## config.mk

```make
export PLATFORM = ihp-sg13g2
export DESIGN_NAME = reset_sequencer
export DESIGN_NICKNAME = d
export VERILOG_FILES = /design/src/rtl/reset_sequencer.sv
export SDC_FILE = /design/constraint.sdc
export NUM_CORES = 1
export LEC_CHECK = 0
export BUFFER_PORTS_ARGS = -buffer_cell sg13g2_buf_2
export CAP_MARGIN = 30
export CORE_AREA = 18 18 81 84
export CTS_CLUSTER_DIAMETER = 60
export DETAILED_ROUTE_END_ITERATION = 8
export DIE_AREA = 0 0 99 102
export PLACE_DENSITY = 0.51
export SLEW_MARGIN = 20
export SYNTH_ARGS = -nofsm -noshare
export SYNTH_HDL_FRONTEND = slang
export SYNTH_SLANG_ARGS = --single-unit
```

## constraint.sdc

```tcl
create_clock -name clk -period 0.8 [get_ports clk]
set_input_delay 0.16 -clock clk [delete_from_list [all_inputs] [get_ports clk]]
set_output_delay 0.16 -clock clk [all_outputs]
set_load 0.02 [all_outputs]
```

## src/rtl/reset_sequencer.sv

```systemverilog
// rtl/reset_sequencer.sv - multi-source reset synchroniser with ordered channel release
// Requests hold every channel in reset; channels then release low-to-high with fixed spacing.
module reset_sequencer #(
  parameter int                     NUM_SOURCES     = 2,
  parameter int                     NUM_CHANNELS    = 4,
  parameter int                     SYNC_STAGES     = 2,
  parameter logic [NUM_SOURCES-1:0] IN_POLARITY     = '0,
  parameter logic                   OUTPUT_POLARITY = 1'b1,
  parameter int                     MIN_ASSERT      = 8,
  parameter int                     RELEASE_DELAY   = 4
) (
  input  logic                    clk,
  input  logic                    reset_n_i,
  input  logic [NUM_SOURCES-1:0]  async_reset_i,
  input  logic                    soft_reset_i,
  output logic [NUM_CHANNELS-1:0] sync_reset_o,
  output logic                    all_released_o
);

  localparam int CNT_MAX = (MIN_ASSERT > RELEASE_DELAY) ? MIN_ASSERT : RELEASE_DELAY;
  localparam int CW      = $clog2(CNT_MAX + 1);
  localparam int IW      = (NUM_CHANNELS > 1) ? $clog2(NUM_CHANNELS) : 1;

  typedef enum logic [1:0] {HOLD, RELEASE, RUN} state_t;

  logic [NUM_SOURCES-1:0]  sync_q [SYNC_STAGES];
  logic [NUM_SOURCES-1:0]  src_act;
  logic                    req;

  state_t                  state_q, state_d;
  logic [CW-1:0]           cnt_q, cnt_d;
  logic [IW-1:0]           idx_q, idx_d;
  // bit k set means channel k has been released
  logic [NUM_CHANNELS-1:0] rel_q, rel_d;

  assign src_act = ~(sync_q[SYNC_STAGES-1] ^ IN_POLARITY);
  assign req     = (|src_act) | soft_reset_i;

  always_ff @(posedge clk) begin
    if (!reset_n_i) begin
      for (int s = 0; s < SYNC_STAGES; s++) sync_q[s] <= ~IN_POLARITY;
      state_q <= HOLD;
      cnt_q   <= '0;
      idx_q   <= '0;
      rel_q   <= '0;
    end else begin
      sync_q[0] <= async_reset_i;
      for (int s = 1; s < SYNC_STAGES; s++) sync_q[s] <= sync_q[s-1];
      state_q <= state_d;
      cnt_q   <= cnt_d;
      idx_q   <= idx_d;
      rel_q   <= rel_d;
    end
  end

  always_comb begin
    state_d = state_q;
    cnt_d   = cnt_q;
    idx_d   = idx_q;
    rel_d   = rel_q;
    // a request overrides any count or release due on the same edge
    if (req) begin
      state_d = HOLD;
      cnt_d   = '0;
      idx_d   = '0;
      rel_d   = '0;
    end else begin
      case (state_q)
        HOLD: begin
          if (cnt_q == CW'(MIN_ASSERT - 1)) begin
            rel_d   = NUM_CHANNELS'(1);
            cnt_d   = '0;
            idx_d   = '0;
            state_d = (NUM_CHANNELS == 1) ? RUN : RELEASE;
          end else begin
            cnt_d = cnt_q + CW'(1);
          end
        end
        RELEASE: begin
          if (cnt_q == CW'(RELEASE_DELAY - 1)) begin
            rel_d = NUM_CHANNELS'({rel_q, 1'b1});
            idx_d = idx_q + IW'(1);
            cnt_d = '0;
            if (int'(idx_q) + 1 == NUM_CHANNELS - 1) state_d = RUN;
          end else begin
            cnt_d = cnt_q + CW'(1);
          end
        end
        RUN: ;
        default: state_d = HOLD;
      endcase
    end
  end

  assign sync_reset_o   = {NUM_CHANNELS{OUTPUT_POLARITY}} ^ rel_q;
  assign all_released_o = (state_q == RUN);

endmodule

```

## ihp-sg13g2_excerpts/config.mk

```make
# From ihp-sg13g2/config.mk (excerpt)
# A value set with ?= is a default, which the design's own settings replace.
export DONT_USE_CELLS += \
sg13g2_lgcp_1 \
sg13g2_sighold \
sg13g2_slgcp_1 \
sg13g2_dfrbp_2
export IO_PLACER_V ?= Metal2
export IO_PLACER_H ?= Metal3
export MIN_ROUTING_LAYER    ?= Metal2
export MAX_ROUTING_LAYER    ?= Metal5
```

## ihp-sg13g2_excerpts/tech.lef

```lef
# From ihp-sg13g2/lef/sg13g2_tech.lef (excerpt)
LAYER Metal1
  TYPE ROUTING ;
  DIRECTION HORIZONTAL ;
  PITCH 0.42 ;
  WIDTH 0.16 ;
END Metal1
LAYER Metal2
  TYPE ROUTING ;
  DIRECTION VERTICAL ;
  PITCH 0.48 ;
  WIDTH 0.20 ;
END Metal2
LAYER Metal3
  TYPE ROUTING ;
  DIRECTION HORIZONTAL ;
  PITCH 0.42 ;
  WIDTH 0.20 ;
END Metal3
LAYER Metal4
  TYPE ROUTING ;
  DIRECTION VERTICAL ;
  PITCH 0.48 ;
  WIDTH 0.20 ;
END Metal4
LAYER Metal5
  TYPE ROUTING ;
  DIRECTION HORIZONTAL ;
  PITCH 0.42 ;
  WIDTH 0.20 ;
END Metal5
# From ihp-sg13g2/lef/sg13g2_stdcell.lef (excerpt)
SITE CoreSite
  CLASS CORE ;
  SIZE 0.48 BY 3.78 ;
END CoreSite
```

## ihp-sg13g2_excerpts/setRC.tcl

```tcl
# From ihp-sg13g2/setRC.tcl (excerpt)
# Resistance in kohm and capacitance in pF, per um of wire. Final timing uses extracted values instead.
set_layer_rc -layer Metal2 -resistance 2.53519E-03 -capacitance 1.69121E-04
set_layer_rc -layer Metal3 -resistance 1.54329E-03 -capacitance 1.82832E-04
set_layer_rc -layer Metal4 -resistance 6.31424E-04 -capacitance 1.66454E-04
set_layer_rc -layer Metal5 -resistance 6.84051E-04 -capacitance 8.57431E-05
set_wire_rc -signal -resistance 2.07259E-03 -capacitance 1.73072E-04
set_wire_rc -clock -resistance 2.48603E-03 -capacitance 1.44812E-04
```

## ihp-sg13g2_excerpts/cells.lib

```liberty
/* Parts of the Liberty data used for synthesis and timing (excerpt, values as in the source). It
   holds, for a selection of cell families, the type with the most instances after synthesis of the
   first run. It also covers part of the worst setup path after layout of the first run. Some of
   that path's arcs have their delay table, in full. Further tables are examples, with their first
   few index points only. Everything else is left out. */
/* ihp-sg13g2/lib/sg13g2_stdcell_typ_1p20V_25C.lib */
library (sg13g2_stdcell_typ_1p20V_25C) {
  delay_model : table_lookup;
  capacitive_load_unit (1,pf);
  leakage_power_unit : "1pW";
  time_unit : "1ns";
  voltage_unit : "1V";
  nom_temperature : 25;
  nom_voltage : 1.2;
  operating_conditions (sg13g2_stdcell_typ_1p20V_25C) {
    process : 1;
    temperature : 25;
    voltage : 1.2;
  }
  power_lut_template (POWER_7x7ds1) {
    variable_1 : input_transition_time;
    variable_2 : total_output_net_capacitance;
  }
  lu_table_template (TIMING_DELAY_7x7ds1) {
    variable_1 : input_net_transition;
    variable_2 : total_output_net_capacitance;
  }
  power_lut_template (passive_POWER_7x1ds1) {
    variable_1 : input_transition_time;
  }
  cell (sg13g2_a21oi_1) {
    area : 9.072;
    cell_leakage_power : 114.477;
    pin (Y) {
      direction : "output";
      function : "!((A1*A2)+B1)";
      internal_power () {
        related_pin : "B1";
        rise_power (POWER_7x7ds1) {
          index_1 ("0.0186, 0.0966");
          index_2 ("0.001, 0.0234");
          values ( \
            "0.00220478, 0.00264468", \
            "0.00214634, 0.00240001" \
          );
        }
      }
    }
    pin (A1) {
      direction : "input";
      capacitance : 0.00301392;
    }
    pin (A2) {
      direction : "input";
      capacitance : 0.00304949;
    }
    pin (B1) {
      direction : "input";
      capacitance : 0.00287829;
    }
  }
  cell (sg13g2_buf_2) {
    area : 9.072;
    pin (X) {
      direction : "output";
      function : "A";
      timing () {
        related_pin : "A";
        timing_sense : positive_unate;
        timing_type : combinational;
        cell_fall (TIMING_DELAY_7x7ds1) {
          index_1 ("0.0186, 0.0966, 0.174, 0.3294, 0.6408, 1.263, 2.5074");
          index_2 ("0.001, 0.0468, 0.078, 0.1296, 0.216, 0.36, 0.6");
          values ( \
            "0.0610477, 0.122568, 0.157706, 0.215185, 0.311077, 0.470558, 0.736255", \
            "0.0973287, 0.160149, 0.195372, 0.252816, 0.348678, 0.508213, 0.773823", \
            "0.121182, 0.185907, 0.221283, 0.278717, 0.374545, 0.533945, 0.799671", \
            "0.154834, 0.224317, 0.259635, 0.317004, 0.4127, 0.572011, 0.837483", \
            "0.200369, 0.278554, 0.314848, 0.371552, 0.466412, 0.625818, 0.890958", \
            "0.25536, 0.348347, 0.386094, 0.442896, 0.537948, 0.696205, 0.961124", \
            "0.323575, 0.436744, 0.478766, 0.539276, 0.635419, 0.794093, 1.05872" \
          );
        }
      }
    }
    pin (A) {
      direction : "input";
      capacitance : 0.00261926;
    }
  }
  cell (sg13g2_dfrbpq_1) {
    area : 48.9888;
    cell_leakage_power : 510.516;
    pin (Q) {
      direction : "output";
      function : "IQ";
    }
    pin (CLK) {
      direction : "input";
      capacitance : 0.00276968;
      internal_power () {
        rise_power (passive_POWER_7x1ds1) {
          index_1 ("0.0186, 0.0966");
          values ( \
            "0.0110468, 0.0106605" \
          );
        }
      }
    }
    pin (D) {
      direction : "input";
      capacitance : 0.00141962;
    }
    pin (RESET_B) {
      direction : "input";
      capacitance : 0.00508666;
    }
    ff (IQ,IQN) {
      clear : "RESET_B'";
      clocked_on : "CLK";
      next_state : "D";
    }
  }
  cell (sg13g2_inv_1) {
    area : 5.4432;
    cell_leakage_power : 63.0032;
    pin (Y) {
      direction : "output";
      function : "!(A)";
    }
    pin (A) {
      direction : "input";
      capacitance : 0.00286745;
    }
  }
  cell (sg13g2_nand2_1) {
    area : 7.2576;
    cell_leakage_power : 81.2456;
    pin (Y) {
      direction : "output";
      function : "!(A*B)";
    }
    pin (A) {
      direction : "input";
      capacitance : 0.00288593;
    }
    pin (B) {
      direction : "input";
      capacitance : 0.00297812;
    }
  }
  cell (sg13g2_nand2_2) {
    area : 10.8864;
    pin (Y) {
      direction : "output";
      function : "!(A*B)";
      timing () {
        related_pin : "B";
        timing_sense : negative_unate;
        timing_type : combinational;
        cell_rise (TIMING_DELAY_7x7ds1) {
          index_1 ("0.0186, 0.0966, 0.174, 0.3294, 0.6408, 1.263, 2.5074");
          index_2 ("0.001, 0.0468, 0.078, 0.1296, 0.216, 0.36, 0.6");
          values ( \
            "0.0246127, 0.0903247, 0.133784, 0.205462, 0.325464, 0.525477, 0.858124", \
            "0.0487727, 0.133504, 0.17829, 0.250165, 0.370137, 0.570481, 0.902809", \
            "0.0611994, 0.168046, 0.21761, 0.292105, 0.412426, 0.612261, 0.945095", \
            "0.0776601, 0.22231, 0.28416, 0.370306, 0.49817, 0.700453, 1.03333", \
            "0.0970966, 0.301209, 0.384331, 0.496352, 0.649772, 0.871069, 1.21215", \
            "0.117837, 0.402762, 0.52099, 0.672913, 0.87744, 1.15228, 1.53852", \
            "0.135257, 0.528177, 0.697817, 0.918504, 1.20165, 1.57283, 2.06489" \
          );
        }
      }
    }
    pin (A) {
      direction : "input";
      capacitance : 0.00559162;
    }
    pin (B) {
      direction : "input";
      capacitance : 0.00571313;
    }
  }
  cell (sg13g2_or3_2) {
    area : 14.5152;
    pin (X) {
      direction : "output";
      function : "(A+B+C)";
      timing () {
        related_pin : "B";
        timing_sense : positive_unate;
        timing_type : combinational;
        cell_fall (TIMING_DELAY_7x7ds1) {
          index_1 ("0.0186, 0.0966, 0.174, 0.3294, 0.6408, 1.263, 2.5074");
          index_2 ("0.001, 0.0468, 0.078, 0.1296, 0.216, 0.36, 0.6");
          values ( \
            "0.162252, 0.253196, 0.29382, 0.355497, 0.453527, 0.613858, 0.880199", \
            "0.19095, 0.282222, 0.323342, 0.384695, 0.482738, 0.643483, 0.909409", \
            "0.214567, 0.306466, 0.347586, 0.409424, 0.507473, 0.668036, 0.934152", \
            "0.253358, 0.348234, 0.390093, 0.45225, 0.550885, 0.711587, 0.977972", \
            "0.3108, 0.411926, 0.454646, 0.517968, 0.616838, 0.777972, 1.0444", \
            "0.388263, 0.501672, 0.546548, 0.610675, 0.710829, 0.871315, 1.13769", \
            "0.493124, 0.62597, 0.676313, 0.744563, 0.846058, 1.00856, 1.27469" \
          );
        }
      }
    }
    pin (A) {
      direction : "input";
      capacitance : 0.00258569;
    }
    pin (B) {
      direction : "input";
      capacitance : 0.00252154;
    }
    pin (C) {
      direction : "input";
      capacitance : 0.00239671;
    }
  }
}
```

=== Yosys cells after proc, flatten, opt, wreduce, memory -nomap -nowiden ===
Memory sizes are Yosys's and may differ from the RTL's.
Index checks and enable logic that the tools add are counted.

* Register bits: 12
* Bits in latches: 0
* Bits in writable memories: 4
* Bits in read-only memories: 0
* Input bits: 5
* Memories kept: 1

{| class="wikitable"
|+ Memories
! memory !! depth !! bits a word !! rd ports !! clocked after Yosys merged registers in !! write ports !! RTL line !! text
|-
| sync_q || 2 || 2 || 2 || 0 || 2 || 26 || <nowiki>logic [NUM_SOURCES-1:0] sync_q [SYNC_STAGES];</nowiki>
|}

* $add $sub $neg: 3
* Multiply operators: 0
* Div/mod/pow operators: 0
* $lt $le $gt $ge: 0
* Eq/ne operators: 8
* Shifts and indexed selects: 0
* Multiplexer cells: 17
* Bitwise operators: 7
* Reduce and logical (&&, ||, !) cells: 6

{| class="wikitable"
|+ Operators with widths
! cell !! number
|-
| 4-bit 2-to-1 mux || 4
|-
| 4-bit one-hot mux with 2 select lines || 2
|-
| 2-bit 2-to-1 mux || 7
|-
| 2-bit inequality test (second input constant) || 3
|-
| 2-bit one-hot mux with 3 select lines || 1
|-
| 4-bit by 1-bit adder with 4-bit output (second input constant) || 1
|-
| 4-bit by 2-bit equality test with 1-bit output (second input constant) || 1
|-
| 4-bit by 3-bit equality test with 1-bit output (second input constant) || 1
|-
| 4-bit inverter || 1
|-
| 2-bit one-hot mux with 2 select lines || 1
|-
| 4-bit AND reduction || 1
|-
| 2-bit OR reduction || 2
|-
| 2-bit by 1-bit adder with 3-bit output (second input constant) || 1
|-
| 3-bit by 2-bit equality test with 1-bit output (second input constant) || 1
|-
| 1-bit bitwise OR || 3
|-
| 3-bit AND reduction || 1
|-
| 2-bit by 1-bit adder with 2-bit output (second input constant) || 1
|-
| 2-bit by 1-bit equality test with 1-bit output (second input constant) || 1
|-
| 2-bit equality test (second input constant) || 1
|-
| 2-bit logical NOT || 1
|-
| 1-bit 2-to-1 mux || 2
|-
| 1-bit inverter || 2
|-
| 2-bit inverter || 1
|-
| 2-bit nonzero test || 1
|}

=== Longest topological paths before layout ===
Gate-level depths: netlist of the first run.

* Depth after elaboration: 5
* Mapped depth: 4

=== Worst setup path before layout of the first run ===
Ideal clock, no wire load.

* Kind: register to register
* Start: register state_q[0]
* End: register cnt_q[3]
* Data arrival time: 0.688 ns
* Required time: 0.675 ns
* Setup slack: -0.012 ns
* Cell stages (with the launch flop): 5
* Buffers on the path: 0
* Clock period less this slack: 0.812 ns
* Path through: dfrbpq_1 -> nor2b_2 -> nor2b_1 -> mux2_2 -> nor2b_1

* Longest elaborated chain between the ends: 2
* Elaborated cells between the ends (all ways): 4

{| class="wikitable"
|+ RTL lines
! element !! RTL line !! text
|-
| from (decl) || 30 || <nowiki>state_t state_q, state_d;</nowiki>
|-
| from (signal assigned) || 49 || <nowiki>state_q <= state_d;</nowiki>
|-
| 2-bit by 1-bit equality test with 1-bit output / 2-bit logical NOT (equally long branches) || 68 || <nowiki>case (state_q)</nowiki>
|-
| 4-bit one-hot mux with 2 select lines / 2-bit nonzero test (equally long branches) || n/a ||
|-
| to (signal assigned) || 50 || <nowiki>cnt_q <= cnt_d;</nowiki>
|-
| to (decl) || 31 || <nowiki>logic [CW-1:0] cnt_q, cnt_d;</nowiki>
|}

Several ways; a longest one is shown, not always the timed one.
A chain may end at the register's enable or synchronous reset.

=== Worst setup path in the final report of the first run ===
* Start: register cnt_q[3]
* End: register rel_q[1]

* Longest elaborated chain between the ends: 3
* Elaborated cells between the ends (all ways): 5

{| class="wikitable"
|+ RTL lines
! element !! RTL line !! text
|-
| 4-bit by 2-bit equality test with 1-bit output / 4-bit by 3-bit equality test with 1-bit output (equally long branches) || 80, 70 ||
|-
| 2-bit inequality test (no source line) || n/a ||
|-
| 3-bit AND reduction (no source line) * || n/a ||
|-
| to (signal assigned) || 52 || <nowiki>rel_q <= rel_d;</nowiki>
|-
| to (decl) || 34 || <nowiki>logic [NUM_CHANNELS-1:0] rel_q, rel_d;</nowiki>
|}

Mark *: on every way between the ends. The rest lies on a longest branch, timed or not.

=== Cells and area after synthesis of the first run, for the excerpt's cell types ===
{| class="wikitable"
|+ Instances and area
! library cell !! number !! area (µm²)
|-
| dfrbpq_1 || 16 || 783.8
|-
| a21oi_1 || 9 || 81.6
|-
| nand2_1 || 7 || 50.8
|-
| inv_1 || 6 || 32.7
|-
| or3_2 || 1 || 14.5
|-
| types not in the excerpt (16) || 34 || 355.6
|-
| total || 73 || 1,319.1
|}

=== Slew, load and delay along the final worst setup path of the first run ===
Extracted parasitics: loads include the wires, and delays are computed at the effective capacitance, not at the whole load.

* Kind: register to register
* Launch clock arrival: 0.1881 ns

{| class="wikitable"
|+ Arc by arc
! library cell !! timing arc !! edges !! input wire delay (ns) !! input transition (ns) !! load (pF) !! cell delay (ns) !! arrival at the output (ns)
|-
| dfrbpq_1 || CLK to Q || rise to fall || 0.0000 || 0.0551 || 0.0052 || 0.1821 || 0.3702
|-
| nand3b_1 || A_N to Y || fall to fall || 0.0000 || 0.0256 || 0.0120 || 0.1463 || 0.5165
|-
| buf_2 || A to X || fall to fall || 0.0001 || 0.1209 || 0.0116 || 0.1195 || 0.6361
|-
| or3_2 || B to X || fall to fall || 0.0001 || 0.0333 || 0.0436 || 0.2515 || 0.8877
|-
| nand2_2 || B to Y || fall to rise || 0.0009 || 0.1102 || 0.0069 || 0.0624 || 0.9510
|-
| a21oi_2 || A1 to Y || rise to fall || 0.0001 || 0.0439 || 0.0031 || 0.0497 || 1.0007
|}

* Data arrival time: 1.0008 ns
* Required time: 0.8712 ns
* Setup slack: -0.1296 ns

==> metrics.md, run 1 <==
| Metric | Value |
|---|---|
| Synth area leader | dfrbpq_1 |
| Achievable Freq | approximately 1100 MHz |
| Required @ worst endpoint | 0.87 ns |
| Number of global-route vias before repair | 621 |
| Netlist Area Pre-Place | roughly 0.0013 mm² |
| Final setup fails | 10 |
| Final Hold Fails | 0 |
| TritonCTS sink count | 16 |
| Layout area overhead | 36.73% |
| Starting DRT DRC Count | 37 |
| Worst Setup End Kind | register |
| Seq pwr share | between 70% and 80% |
| Initial core utilization | roughly 33% |
| Worst EP arrival | 1.00 ns |
| Clk_skew | about 0.0037 ns |
| Pins over their fanout limit | 0 |
| Placed Area | 0.001597 mm² |
| Number of remaining DRC errors | 0 |
| Tap Count | 0 |
| Buf+Inv Stages, Crit Path | 1 |
| Cells along the critical path | nand3b_1 > buf_2 > or3_2 > nand2_2 > a21oi_2 |
| GPL Wtd Cong | approximately 0.47 |
| Yosys cell types | 21 |
| Gate power share | ~3.3% |
| Initial antenna violation count | 0 |
| Die W | approximately 99 µm |
| Drt wl/cell | between 15 and 20 µm |
| Syn. warnings | 1 |
| Worst Max-Slew Pin Slew | around 0.17 ns |
| Register area share after synthesis | around three fifths |
| Antenna diodes | 0 |
| Synth top area share | between 50% and 60% |
| Routed vias/inst | roughly 4.8 |
| Clock transition at the registers of the reported paths | around 0.060 ns |
| TritonCTS Buffers | 5 |
| Cell family with most CP delay | simple AND/OR/NAND/NOR gates |
| Failing checks | negative setup slack |
| I/O Buffers | 9 |
| Switching power | 0.0002220 W |
| Most frequent cell after synthesis | dfrbpq_1 |
| Max-slew violations | 0 |
| Post-route clock period utilization | 116.2% |
| Fill cells | between 200 and 300 |
| Synth top area cells | dfrbpq_1, a21oi_1, nand2b_1 |
| Minimum clock period | 0.9296 ns |
| Layout cell share with drive strength beyond 1 | 34.43% |
| First-pass GRT wire length | about 3500 µm |
| Clock latency on the worst-skew pair | approximately 0.19 ns |
| Crit Path Max Fanout | 6 |
| CP startpoint kind | register |
| Cell count after synthesis | 73 |
| Placeable core area | about 0.004 mm² |
| Pwr Total | 0.001482 W |
| Hold WC Path Type | primary input to register |
| Clock power share | around a quarter |
| Die Height | 102 µm |
| Internal power | 0.001260 W |
| Run status | finished, violations left |
| Max clock buf depth | 2 |
| First-pass detailed-route iteration total | 2 |
| Hpwl dp | roughly 1500 µm |
| Maximum vdd ir drop | 5.097 mV |
| Sw frac | approximately 15% |
| IO Pins | 10 |
| Post-synthesis register bit count | 16 |
| Synthesized area per cell | 18.07 µm² |
| Die area | 0.01010 mm² |
| Final instance area | 0.001804 mm² |
| Drt total wl | ~2200 µm |
| Pin count of the biggest net entering global routing | 8 |
| Crit-path slowest cell | or3_2 |
| Total number of vias | slightly below 600 |
| Pwr Density | between 800 and 900 mW/mm² |
| CTS tree | built |
| Final ANT Viol Nets | 0 |
| Grt total ovfl | 0 |
| Nets | 126 |
| List of most frequent post-synthesis cells | dfrbpq_1, a21oi_1, nand2_1, inv_1, nand2b_1 |
| H-Tree Depth | 2 |
| Clock root buffer | buf_2 |
| Placement row count | 17 |
| Worst path max stage delay | around 0.25 ns |
| Global-route usage over all layers | ~3.4% |
| Crit path kind | register to register |
| Ys flop type | dfrbpq_1 |
| Setup ws final | -0.1296 ns |
| Max-Cap Viols | 0 |
| Pleak | 141.8 nW |
| Fin util | around 45% |
| Slew HR | ~93% |
| RSZ-0062 raised after global routing | yes |
==> worst register-to-register path: cells and delay by family (launching register included) <==
kind / cells / stage delay [ns]
AO/OA/AOI/OAI: 1 / 0.05
buffers and inverters: 1 / 0.12
flip-flops: 1 / 0.18
AND/OR/NAND/NOR: 3 / 0.46
==> cell usage in the layout (no fill, tap or decap), types with 3 or more instances in the layout <==
master / count
buf_1: 16
buf_2: 18
nor2_1: 3
a21oi_1: 5
a21oi_2: 4
dfrbpq_2: 3
nand2_2: 5
nand3_1: 4
dfrbpq_1: 13
nand2b_1: 6
tiehi: 16
nor2b_2: 5
inv_1: 6
==> path summary, 6_finish.rpt <==
path	from	endpoint	slack (ns)	cells after the start
worst min-delay path	async_reset_i[1]	sync_q[0][1]	0.13	2
worst max register to register	cnt_q[3]	rel_q[1]	-0.13	5
worst max-delay path	cnt_q[3]	rel_q[1]	-0.13	5
worst min register to register	sync_q[0][0]	sync_q[0][2]	0.28	1
==> repair_timing <==
item | 4_1_cts | 5_1_grt
pin swaps | 16 | 11
hold buffers | 0 | 0
setup endpoints to repair | 11 | 11
resized for setup | 2 | 19
setup buffers | 1 | 5
==> per-stage QoR <==
stage | hold WS (ns) | cells | setup TNS [ns] | worst slack (ns)
finish | 0.1259 | 122 | -1.006 | -0.1296
global route | 0.1052 | 122 | -1.627 | -0.1755
CTS | 0.1175 | 117 | -0.5380 | -0.06953
detailed placement | 0.2570 | 108 | -0.4656 | -0.07243
global placement | 0.2560 | 108 | -0.3622 | -0.05680
floorplan | 0.2333 | 88 | 0 | 0.002941
==> registers in the layout (all words and copies together), names as in the netlist <==
signal and count:
idx_q 2, cnt_q 4, rel_q 4, state_q 2, sync_q 4
==> power groups by stage <==
stage          sequential, W  clock (W)  combinational [W]
6_report             0.00108   0.000358          0.0000487
5_1_grt              0.00107   0.000414          0.0000551
4_1_cts              0.00108   0.000372          0.0000413
3_5_place_dp         0.00109          0          0.0000408
3_3_place_gp         0.00109          0          0.0000407
2_1_floorplan        0.00109          0          0.0000239
==> per-layer routing <==
layer | up-vias | track usage, % | routed length, µm
Metal2 | 242 | 7.851 | 1314
Metal1 | 336 | - | -
Metal5 | - | 0 | 0
Metal4 | 0 | 0 | 11
Metal3 | 4 | 5.871 | 878
==> area by class of cell <==
class                      instances  area, µm²  share of cell area, %
tie                               16      116.1                  6.439
sequential                        16      789.3                  43.76
timing repair buffer              27      235.9                  13.08
inverter                           6      32.66                  1.811
multi-input combinational         49      562.5                  31.19
clock buffer                       8      67.13                  3.722
==> logic make-up after synthesis <==
family | Yosys count | synth area share, %
compound gates | 10 | 6.878
mux | 1 | 1.513
flops | 16 | 59.42
buf+inv | 7 | 3.026
simple gates | 36 | 26.41
xor+xnor | 2 | 2.201
other cells | 1 | 0.5502
Power figures use the tool's default switching activity.
==> run 2: changes to the inputs <==
==> constraint.sdc (replaced) <==
create_clock -name clk -period 0.8 [get_ports clk]
set_input_delay 0.08 -clock clk [delete_from_list [all_inputs] [get_ports clk]]
set_output_delay 0.08 -clock clk [all_outputs]
set_load 0.02 [all_outputs]
==> metrics.md, run 2 (synthesis results as in run 1) <==
| Metric | Value |
|---|---|
| Run status | finished, violations left |
| Hold WC Path Type | primary input to register |
| First-pass detailed-route iteration total | 5 |
| Die area | between 0.01 and 0.015 mm² |
| Commonest cells after routing, fill and taps aside | buf_1, tiehi, buf_2 |
| Crit-path slowest cell | dfrbpq_1 |
| Slew HR | about 93% |
| Total number of vias | 611 |
| Layout area overhead | 34.80% |
| Final Non-Filler Cells | 123 |
| Pleak | 143.3 nW |
| Crit path kind | register to register |
| Seq pwr share | ~73% |
| First-pass GRT wire length | 3348 µm |
| Sw frac | 14.77% |
| Worst EP arrival | 0.97 ns |
| Clock latency on the worst-skew pair | 0.18 ns |
| Tap Count | 0 |
| Worst Setup End Kind | register |
| Maximum vdd ir drop | 14.06 mV |
| CTS tree | built |
| Dpl cells | 107 |
| Final setup fails | 9 |
| H-Tree Depth | 2 |
| Antenna diodes | 0 |
| Post-route clock period utilization | 112.5% |
| Starting DRT DRC Count | 43 |
| Crit Path Max Fanout | 4 |
| Placement row count | 17 |
| Pins over their fanout limit | 0 |
| Initial antenna violation count | 0 |
| Minimum clock period | 0.9000 ns |
| Reg2reg path depth | 5 |
| I/O Buffers | 9 |
| Layout cell share with drive strength beyond 1 | a little over a quarter |
| Gate power share | about 3.0% |
| Final Hold Fails | 0 |
| Number of remaining DRC errors | 0 |
| Number of global-route vias before repair | between 500 and 600 |
| Setup ws final | -0.1000 ns |
| Failing checks | negative setup slack |
| Hold Path Depth | 2 |
| Dpl ws | -0.07350 ns |
| GPL Wtd Cong | ~0.47 |
| Placeable core area | 0.004010 mm² |
| Cells along the critical path | nand3b_1 > buf_1 > nor4_2 > nand2b_1 > a21oi_1 |
| Initial core utilization | between 30% and 40% |
| Drt wl/cell | 17.66 µm |
| Switching power | 0.0002182 W |
| Largest regs | cnt_q: 4 flops, rel_q: 4 flops, sync_q: 4 flops |
| Pin count of the biggest net entering global routing | 8 |
| Global-route usage over all layers | 3.118% |
| Pwr Density | 830.7 mW/mm² |
| Nets | between 100 and 150 |
| Max clock buf depth | 2 |
| Achievable Freq | 1111 MHz |
| Hpwl dp | 1475 µm |
| Max-Cap Viols | 0 |
| CP startpoint kind | register |
| Worst path max stage delay | between 0.15 and 0.2 ns |
| Internal power | approximately 0.0013 W |
| TritonCTS Buffers | 5 |
| Required @ worst endpoint | just under 0.9 ns |
| Clock power share | between 20 and 25% |
| TritonCTS sink count | 16 |
| Grt total ovfl | 0 |
| Final setup TNS | -0.6406 ns |
| Min Hold Slack | 0.04876 ns |
| Clock transition at the registers of the reported paths | around 0.060 ns |
| Worst Max-Slew Pin Slew | between 0.15 and 0.2 ns |
| Clk_skew | approximately 0.004 ns |
| Leading cell type in the layout, fill and taps excluded | buf_1 |
| Routed vias/inst | between 4 and 5 |
| Die W | slightly below 100 µm |
| IO Pins | 10 |
| Final ANT Viol Nets | 0 |
| RSZ-0062 raised after global routing | yes |
| Max-slew violations | 0 |
| Clock root buffer | buf_2 |
| Drt total wl | 2172 µm |
| Die Height | 102 µm |
[run 2: changes by cell type in the layout (fill, tap and decap cells not counted), sizes merged]
cell | previous run | this run
buf | 35 | 36
[run 2: repair_timing]
item / CTS / global route
hold buffers: 0 / 0
pin swaps: 16 / 12
gates resized for setup: 4 / 8
setup endpoints to repair: 10 / 11
setup buffers: 3 / 6
[run 2: worst max-delay path: cells and delay by family (launching register included)]
| family | cells | cell delay (ns) |
|---|---|---|
| simple gates | 3 | 0.42 |
| flops | 1 | 0.18 |
| buf+inv | 1 | 0.12 |
| compound gates | 1 | 0.05 |
[run 2: metrics by stage]
| stage | area, µm² | util (%) | power (W) |
|---|---|---|---|
| 6_report | 1778 | 44.34 | 0.001477 |
| 3_5_place_dp | 1589 | 39.64 | 0.001131 |
| 2_1_floorplan | 1433 | - | 0.001115 |
| 5_1_grt | 1778 | 44.34 | 0.001528 |
| 4_1_cts | 1700 | 42.40 | 0.001486 |
| 3_3_place_gp | 1589 | 39.64 | 0.001131 |
[run 2: path summary, 6_finish.rpt]
| check | end | startpoint | slack, ns |
|---|---|---|---|
| worst min-delay path | sync_q[0][0] | async_reset_i[0] | 0.05 |
| worst max register to register | state_q[0] | cnt_q[3] | -0.10 |
| worst max-delay path | state_q[0] | cnt_q[3] | -0.10 |
| worst min register to register | sync_q[0][2] | sync_q[0][0] | 0.27 |
[run 2: layout make-up]
| cell class | count | area [µm²] |
|---|---|---|
| tie cells | 16 | 116.1 |
| flip-flops and latches | 16 | 791.1 |
| inverters | 6 | 32.66 |
| clock buffers | 8 | 67.13 |
| repair buffers | 28 | 237.7 |
| fillers | 254 | 2232 |
| multi-input cells | 49 | 533.4 |
[run 2: power groups by stage]
stage	registers [W]	logic (W)	clock network (W)
2_1_floorplan	0.00109	0.0000239	0
3_3_place_gp	0.00109	0.0000396	0
3_5_place_dp	0.00109	0.0000400	0
4_1_cts	0.00107	0.0000432	0.000368
5_1_grt	0.00107	0.0000510	0.000403
6_report	0.00108	0.0000450	0.000356
[run 2: metal layers]
layer   wire length, µm  share of wire (%)  vias up  global-route usage (%)
Metal1                -                  -      342                       -
Metal2             1210                 56      261                   7.334
Metal3              903                 42        8                   5.314
Metal4               58                2.7        0                       0
Metal5                0                  0        -                       0
==> run 3: changes to the inputs <==
--- a/config.mk
+++ b/config.mk
@@ -11,7 +11,8 @@
 export CTS_CLUSTER_DIAMETER = 60
 export DETAILED_ROUTE_END_ITERATION = 8
 export DIE_AREA = 0 0 99 102
-export PLACE_DENSITY = 0.51
+export MAX_ROUTING_LAYER = Metal4
+export PLACE_DENSITY = 0.49
 export SLEW_MARGIN = 20
 export SYNTH_ARGS = -nofsm -noshare
 export SYNTH_HDL_FRONTEND = slang
==> constraint.sdc (replaced) <==
create_clock -name clk -period 1 [get_ports clk]
set_input_delay 0.1 -clock clk [delete_from_list [all_inputs] [get_ports clk]]
set_output_delay 0.1 -clock clk [all_outputs]
set_load 0.02 [all_outputs]
==> metrics.md, run 3 (synthesis results as in run 1) <==
| Metric | Value |
|---|---|
| Run status | finished clean |
| Reg2reg path depth | 5 |
| Worst path max stage delay | around 0.20 ns |
| RSZ-0062 raised after global routing | no |
| TritonCTS Buffers | 5 |
| Cell family with most CP delay | simple AND/OR/NAND/NOR gates |
| Clock root buffer | buf_2 |
| Capturing point of the worst reg2reg path | idx_q[1] |
| H-Tree Depth | 2 |
| Grt total ovfl | 0 |
| Worst EP arrival | a little under 1 ns |
| Worst Max-Slew Pin Slew | 0.1553 ns |
| Initial antenna violation count | 0 |
| Starting DRT DRC Count | 35 |
| First-pass detailed-route iteration total | 4 |
| Minimum clock period | approximately 0.93 ns |
| Maximum vdd ir drop | 4.727 mV |
| R2r setup slk | roughly 0.074 ns |
| Pwr Density | roughly 700 mW/mm² |
| Drt wl/cell | about 18 µm |
| Required @ worst endpoint | ~1.1 ns |
| Clock latency on the worst-skew pair | approximately 0.18 ns |
| I/O Buffers | 9 |
| Buf+Inv Stages, Crit Path | 1 |
| Die W | between 90 and 100 µm |
| Number of remaining DRC errors | 0 |
| First-pass GRT wire length | 3254 µm |
| Number of global-route vias before repair | between 500 and 600 |
| IO Pins | 10 |
| Hold WC Path Type | primary input to register |
| Cells along the critical path | nand3b_1 > buf_1 > nor4_1 > o21ai_1 > a21oi_1 |
| Reg2Reg Launch Point | cnt_q[3] |
| Placement row count | 17 |
| Final Hold Fails | 0 |
| Final setup fails | 0 |
| Die area | ~0.010 mm² |
| Final Non-Filler Cells | roughly 110 |
| Commonest cells after routing, fill and taps aside | tiehi, buf_2, dfrbpq_1 |
| Clock transition at the registers of the reported paths | 0.05 ns |
| Hpwl dp | between 1000 and 1500 µm |
| Global-route usage over all layers | 4.276% |
| Achievable Freq | between 1000 and 1500 MHz |
| Leading cell type in the layout, fill and taps excluded | tiehi |
| Die Height | between 100 and 150 µm |
| Max-slew violations | 0 |
| Critical Path Sink | idx_q[1] |
| Crit Path Max Fanout | 4 |
| Pleak | 154.6 nW |
| Tap Count | 0 |
| Antenna diodes | 0 |
| Fill cells | approximately 260 |
| Pins over their fanout limit | 0 |
| Worst Setup End Kind | register |
| Slew HR | a little over nine tenths |
| GPL Wtd Cong | just under 0.6 |
| Worst setup startpoint | cnt_q[3] |
| Routed vias/inst | about 5 |
| Dpl cells | 100 |
| TritonCTS sink count | 16 |
| CP startpoint kind | register |
| Layout cell share with drive strength beyond 1 | between 20% and 30% |
| Total number of vias | between 500 and 600 |
| Max-Cap Viols | 0 |
| Max clock buf depth | 2 |
| Clk_skew | just over 0.001 ns |
| Drt total wl | ~1900 µm |
| Nets | 113 |
| Crit-path slowest cell | dfrbpq_2 |
| Largest regs | cnt_q: 4 flops, rel_q: 4 flops, sync_q: 4 flops |
| Final setup TNS | 0 ns |
| Placeable core area | around 0.004 mm² |
| Initial core utilization | around a third |
| Crit path depth | 5 |
| Final ANT Viol Nets | 0 |
| Crit path kind | register to register |
| Post-route clock period utilization | just over 90% |
| CTS tree | built |
| CTS hold repair buffers | 0 |
| Pin count of the biggest net entering global routing | 8 |
| Layout area overhead | 21.18% |
run 3: changes by cell type in the layout (fill, tap and decap cells not counted), sizes merged:
| cell | before | now |
|---|---|---|
| buf | 36 | 19 |
run 3: where the power goes:
group          switching, W  internal (W)   total, W
logic             0.0000174     0.0000123  0.0000297
clock network      0.000138     0.0000987   0.000236
registers        0.00000255      0.000859   0.000862
run 3: cell type report:
type | count | area [µm²] | area share [%]
repair buffers | 14 | 117.9 | 7.378
tie cells | 16 | 116.1 | 7.264
flip-flops and latches | 16 | 787.5 | 49.26
inverters | 6 | 32.66 | 2.043
clock buffers | 5 | 45.36 | 2.838
multi-input cells | 49 | 499.0 | 31.21
run 3: how the worst min path moves through the flow:
| stage | from | to | slack (ns) | cells past startpoint |
|---|---|---|---|---|
| final | async_reset_i[1] | sync_q[0][1] | 0.07 | 2 |
| after CTS | async_reset_i[1] | sync_q[0][1] | 0.07 | 2 |
| after detailed placement | sync_q[0][0] | sync_q[0][2] | 0.26 | 1 |
| after global routing | async_reset_i[0] | sync_q[0][0] | 0.05 | 2 |
| after global placement | sync_q[0][1] | sync_q[0][3] | 0.26 | 1 |
| after floorplan | reset_n_i | sync_q[0][0] | 0.17 | 1 |
run 3: through the flow:
stage | setup WS (ns) | power (W) | util, % | hold slack [ns] | cell area (µm²)
floorplan | 0.1877 | 0.0008916 | - | 0.1733 | 1428
global placement | 0.1242 | 0.0009021 | 38.19 | 0.2558 | 1531
detailed placement | 0.09594 | 0.0009023 | 38.19 | 0.2615 | 1531
CTS | 0.07434 | 0.001138 | 39.32 | 0.06820 | 1577
global route | 0.02110 | 0.001178 | 39.86 | 0.04891 | 1598
finish | 0.07415 | 0.001128 | 39.86 | 0.07080 | 1598
run 3: routing by layer:
| layer | wire [µm] | up-vias | track usage (%) |
|---|---|---|---|
| Metal3 | 741 | 0 | 4.459 |
| Metal4 | 0 | 0 | 0 |
| Metal1 | - | 307 | - |
| Metal2 | 1161 | 211 | 8.322 |
| Metal5 | 0 | - | - |
run 3: worst register-to-register path, delay by kind of cell (launching register included):
kind            cells  stage delay, ns
buf+inv             1            0.12
flops               1            0.20
compound gates      2            0.16
simple gates        2            0.33
run 3: timing repair:
item | 4_1_cts | 5_1_grt
setup endpoints to repair | 0 | 6
setup buffers | 0 | 1
resized for setup | 0 | 3
